### config.mk
export PLATFORM = ihp-sg13g2
export DESIGN_NAME = layer_sequencer
export DESIGN_NICKNAME = d
export VERILOG_FILES = /design/src/rtl/layer_sequencer.sv
export SDC_FILE = /design/constraint.sdc
export NUM_CORES = 1
export LEC_CHECK = 0
export ABC_AREA = 1
export BUFFER_PORTS_ARGS = -buffer_cell sg13g2_buf_2
export CAP_MARGIN = 20
export CORE_ASPECT_RATIO = 0.5
export CORE_UTILIZATION = 28
export DETAILED_ROUTE_END_ITERATION = 10
export GPL_ROUTABILITY_DRIVEN = 0
export PLACE_DENSITY = 0.47
export SLEW_MARGIN = 10
export SYNTH_ARGS = -nofsm -noshare
export SYNTH_HDL_FRONTEND = slang
export SYNTH_SLANG_ARGS = --single-unit
### constraint.sdc
create_clock -name clk -period 2.2 [get_ports clk]
set_input_delay 0.44 -clock clk [delete_from_list [all_inputs] [get_ports clk]]
set_output_delay 0.44 -clock clk [all_outputs]
set_load 0.01 [all_outputs]
### src/rtl/layer_sequencer.sv
// Drives a spiking layer through a train-then-test run, streaming in spike-time
// images and streaming out one indexed winner per testing image.
module layer_sequencer #(
  parameter int TIME_PERIOD    = 16,
  parameter int TESTING_PERIOD = 8,
  parameter int NUM_SPIKES     = 4,
  parameter int SPIKE_W        = 4,
  parameter int TIME_W         = 5,
  parameter int NEURON_W       = 3
) (
  input  logic                          clk,
  input  logic                          rst_l,
  input  logic                          start,
  input  logic [15:0]                   num_train,
  input  logic [15:0]                   num_test,
  input  logic                          img_valid,
  output logic                          img_ready,
  input  logic [NUM_SPIKES*SPIKE_W-1:0] img_spikes,
  output logic [NUM_SPIKES*SPIKE_W-1:0] layer_spike_times,
  output logic [TIME_W-1:0]             layer_time_val,
  output logic                          layer_training,
  input  logic [NEURON_W-1:0]           winning_neuron,
  output logic                          res_valid,
  input  logic                          res_ready,
  output logic [NEURON_W-1:0]           res_neuron,
  output logic [15:0]                   res_index,
  output logic                          busy,
  output logic                          done
);

  typedef enum logic [2:0] {IDLE, LOAD, TRAIN_RUN, TEST_RUN, RESULT, DONE} state_t;

  localparam logic [TIME_W-1:0] TRAIN_LAST = TIME_W'(TIME_PERIOD - 1);
  localparam logic [TIME_W-1:0] TEST_LAST  = TIME_W'(TESTING_PERIOD - 1);

  state_t      state;
  logic        phase_test;
  logic [15:0] cnt;
  logic [15:0] train_total;
  logic [15:0] test_total;

  // Every output is written alongside the state transition that implies it,
  // so img_ready/res_valid never depend combinationally on img_valid/res_ready.
  always_ff @(posedge clk) begin
    if (!rst_l) begin
      state             <= IDLE;
      phase_test        <= 1'b0;
      cnt               <= '0;
      train_total       <= '0;
      test_total        <= '0;
      img_ready         <= 1'b0;
      res_valid         <= 1'b0;
      busy              <= 1'b0;
      done              <= 1'b0;
      layer_training    <= 1'b0;
      layer_time_val    <= '0;
      layer_spike_times <= '0;
      res_neuron        <= '0;
      res_index         <= '0;
    end else begin
      case (state)
        IDLE: begin
          if (start) begin
            train_total <= num_train;
            test_total  <= num_test;
            cnt         <= '0;
            busy        <= 1'b1;
            if (num_train != 16'd0) begin
              state          <= LOAD;
              phase_test     <= 1'b0;
              img_ready      <= 1'b1;
              layer_training <= 1'b1;
            end else if (num_test != 16'd0) begin
              state          <= LOAD;
              phase_test     <= 1'b1;
              img_ready      <= 1'b1;
              layer_training <= 1'b0;
            end else begin
              state          <= DONE;
              phase_test     <= 1'b1;
              done           <= 1'b1;
              layer_training <= 1'b0;
            end
          end
        end
        LOAD: begin
          if (img_valid) begin
            layer_spike_times <= img_spikes;
            layer_time_val    <= '0;
            img_ready         <= 1'b0;
            state             <= phase_test ? TEST_RUN : TRAIN_RUN;
          end
        end
        TRAIN_RUN: begin
          if (layer_time_val == TRAIN_LAST) begin
            layer_time_val <= '0;
            if (cnt + 16'd1 == train_total) begin
              phase_test     <= 1'b1;
              layer_training <= 1'b0;
              cnt            <= '0;
              if (test_total != 16'd0) begin
                state     <= LOAD;
                img_ready <= 1'b1;
              end else begin
                state <= DONE;
                done  <= 1'b1;
              end
            end else begin
              cnt       <= cnt + 16'd1;
              state     <= LOAD;
              img_ready <= 1'b1;
            end
          end else begin
            layer_time_val <= layer_time_val + TIME_W'(1);
          end
        end
        TEST_RUN: begin
          if (layer_time_val == TEST_LAST) begin
            res_neuron     <= winning_neuron;
            res_index      <= cnt;
            res_valid      <= 1'b1;
            layer_time_val <= '0;
            state          <= RESULT;
          end else begin
            layer_time_val <= layer_time_val + TIME_W'(1);
          end
        end
        RESULT: begin
          if (res_ready) begin
            res_valid <= 1'b0;
            cnt       <= cnt + 16'd1;
            if (cnt + 16'd1 == test_total) begin
              state <= DONE;
              done  <= 1'b1;
            end else begin
              state     <= LOAD;
              img_ready <= 1'b1;
            end
          end
        end
        DONE: begin
          done           <= 1'b0;
          busy           <= 1'b0;
          layer_training <= 1'b0;
          state          <= IDLE;
        end
        default: state <= IDLE;
      endcase
    end
  end

endmodule

==> run summary <==
================================================================================
Routed vias/inst ..................................................         5.13
Initial drt markers ...............................................          170
Static leakage ....................................................      1370 nW
Total of max-cap violations .......................................            0
Actual slew at the worst max-slew pin .............................     0.443 ns
Class of the most critical setup path .............................      reg2reg
Post-route ant nets ...............................................            0
First-pass DRT Iterations .........................................            4
Design Power ......................................................      5.83 mW
Count of boundary I/O pins ........................................          101
Maximum achievable frequency ......................................    0.469 GHz
Maximum number of pins on one net before global-route repair ......           17
Largest driver fanout on the critical path ........................            4
Hold_ws ...........................................................     0.285 ns
Final nets ........................................................          962
Post-layout min period ............................................      2.13 ns
Yosys warns .......................................................            1
Number of max-fanout violations in the final report ...............            1
Failing checks .................................................... fanout limit
Sort of element at the start of the critical path .................    flip-flop
CTS sink cnt ......................................................           97
Std-Cell Core Area ................................................  33,400 um^2
Total number of tap cells .........................................            0
CP required .......................................................      2.38 ns
Relative max-transition margin ....................................        0.823
Cell taking the most area after synthesis .........................     dfrbpq_1
Global-route total usage across every layer .......................       0.0580
Global-route wire length before repair ............................      32.5 mm
Number of hold violations in the final report .....................            0
Clock tree from TritonCTS .........................................        built
Area Growth Syn to Fin ............................................        28.6%
Core Rows .........................................................           34
Post-place setup slack ............................................    0.0163 ns
Distinct cell type count after synthesis ..........................           29
Setup repair after global routing missed its margin ...............          yes
Peak supply drop ..................................................      11.7 mV
Total CTS buffers .................................................           17
Number of vias after detailed routing .............................        4,717
Die Outline Area ..................................................  48,800 um^2
Die width .........................................................       295 um
Share of the synthesized area in the top cell type ................        0.501
Finished Layout Cells .............................................          919
Total of buffers placed on input and output ports .................          100
Overflow after GRT ................................................            0
Mapped Cells ......................................................          646
Run status ........................................................ finished, violations left
Detailed-route wire length per cell ...............................      22.9 um
Die Y .............................................................       165 um
Number of H-tree branching levels .................................            4
Post-synthesis area per instance ..................................    14.7 um^2
Flip-flop cell with the highest count after synthesis .............     dfrbpq_1
Starting density of the core ......................................        0.284
Portion of the post-synthesis area used by sequential elements ....        0.501
Count of placed standard cells including taps .....................          866
Total power density per cell area .................................  478 nW/um^2
#FFs+latches synth ................................................           97
Worst hold path class .............................................      reg2reg
Slew Limit Fails ..................................................            0
Area of the mapped netlist ........................................    9490 um^2
Setup WS post-layout ..............................................    0.0698 ns
Clock root buffer .................................................        buf_8
Vias in the first global route ....................................        4,989
Clock-pin transition on the worst setup and hold timing paths .....      0.03 ns
Final worst-path cycle share ......................................        0.968
Final setup vio count .............................................            0
Half-perimeter wire length of the detailed placement result .......      17.0 mm
Share of post-route cells with drive strength above 1 .............        0.172
Worst Skew ........................................................   0.00576 ns
Number of antenna violations at the first check in global routing .            0
Area contributors post-synth ...................................... dfrbpq_1, a21oi_1, o21ai_1
Data arrival time of the worst path ...............................      2.31 ns
Antenna diode instance count ......................................            0
Clock insertion delay at the later pin of the skew report .........      0.30 ns
Most frequent cells after synthesis ............................... inv_1, dfrbpq_1, a21oi_1, nand2_1, o21ai_1
Type of destination of the critical path ..........................    flip-flop
Total detailed-routing wirelength .................................      21.0 mm
Number of buffers on the longest clock path .......................            2
Most frequent cell after synthesis ................................        inv_1
Post-route DRC violation count ....................................            0
================================================================================
logic make-up after synthesis:
logic type      count (synthesis)  synth area share
simple gates                  202             0.179
compound gates                171             0.169
xor+xnor                       29            0.0444
buf+inv                       146             0.106
other cells                     1          0.000765
flops                          97             0.501
cell type report:
class	instances	area [um^2]
tie	97	704
multi-input combinational	402	3790
fill	2232	21200
timing repair buffer	178	1500
clock buffer	17	749
clock inverter	15	81.6
sequential	97	4760
inverter	113	617
flip-flops by register name (all words and copies together), names as in the netlist:
name / cells
res_neuron: 3
train_total: 16
done: 1
res_index: 16
phase_test: 1
layer_time_val: 5
layer_training: 1
busy: 1
cnt: 16
test_total: 16
img_ready: 1
res_valid: 1
layer_spike_times: 16
state: 3
routing by layer:
layer	track usage	vias to the layer above	routed length, um
Metal1	-	2609	-
Metal2	0.134	2075	10600
Metal3	0.102	33	10200
Metal4	0	0	178
Metal5	0	-	0
layout by cell type (no fill, tap or decap), types with 12 or more instances in the layout:
cell      instances
inv_1           127
buf_2           105
tiehi            97
dfrbpq_1         95
a21oi_1          86
nand2_1          77
o21ai_1          73
buf_1            70
nand3_1          34
nor2_1           30
xnor2_1          27
buf_16           16
nor4_1           12
path summary, 6_finish.rpt:
path	startpoint	to	slack (ns)	depth (start not counted)
setup reg to reg	cnt[2]$_SDFFE_PN0P_	done$_SDFFE_PN0P_	0.07	16
hold reg to reg	res_index[0]$_SDFFE_PN0P_	res_index[0]$_SDFFE_PN0P_	0.28	2
setup / recovery	cnt[2]$_SDFFE_PN0P_	done$_SDFFE_PN0P_	0.07	16
hold / removal	res_index[0]$_SDFFE_PN0P_	res_index[0]$_SDFFE_PN0P_	0.28	2
power by group:
group,switching [mW],internal [mW]
clock,0.581,1.11
combinational,0.753,0.445
sequential,0.125,2.82
total,1.46,4.37
critical path: stages, from the launching register on:
cell	delay, ns
dfrbpq_1	0.19
nand3_1	0.13
nor3_2	0.15
nand4_1	0.18
nor3_2	0.17
nand3_1	0.18
nor3_2	0.18
nand3_1	0.16
nand2_2	0.07
buf_1	0.08
xnor2_1	0.07
nor3_2	0.10
buf_2	0.11
nor2_1	0.04
nor2b_1	0.08
a21oi_2	0.09
nor2_2	0.05
through the flow:
stage	util	setup TNS, ns	instance area (um^2)
3_5_place_dp	0.334	0	11100
6_report	0.366	0	12200
4_1_cts	0.359	0	12000
5_1_grt	0.366	-2.61	12200
2_1_floorplan	-	0	10200
3_3_place_gp	0.334	0	11100
what timing repair did:
action	4_1_cts	5_1_grt
hold buffers	0	0
setup buffers	2	19
gates resized for setup	0	20
setup endpoints to repair	7	21
pin swaps	1	14
Power figures use the tool's default switching activity.
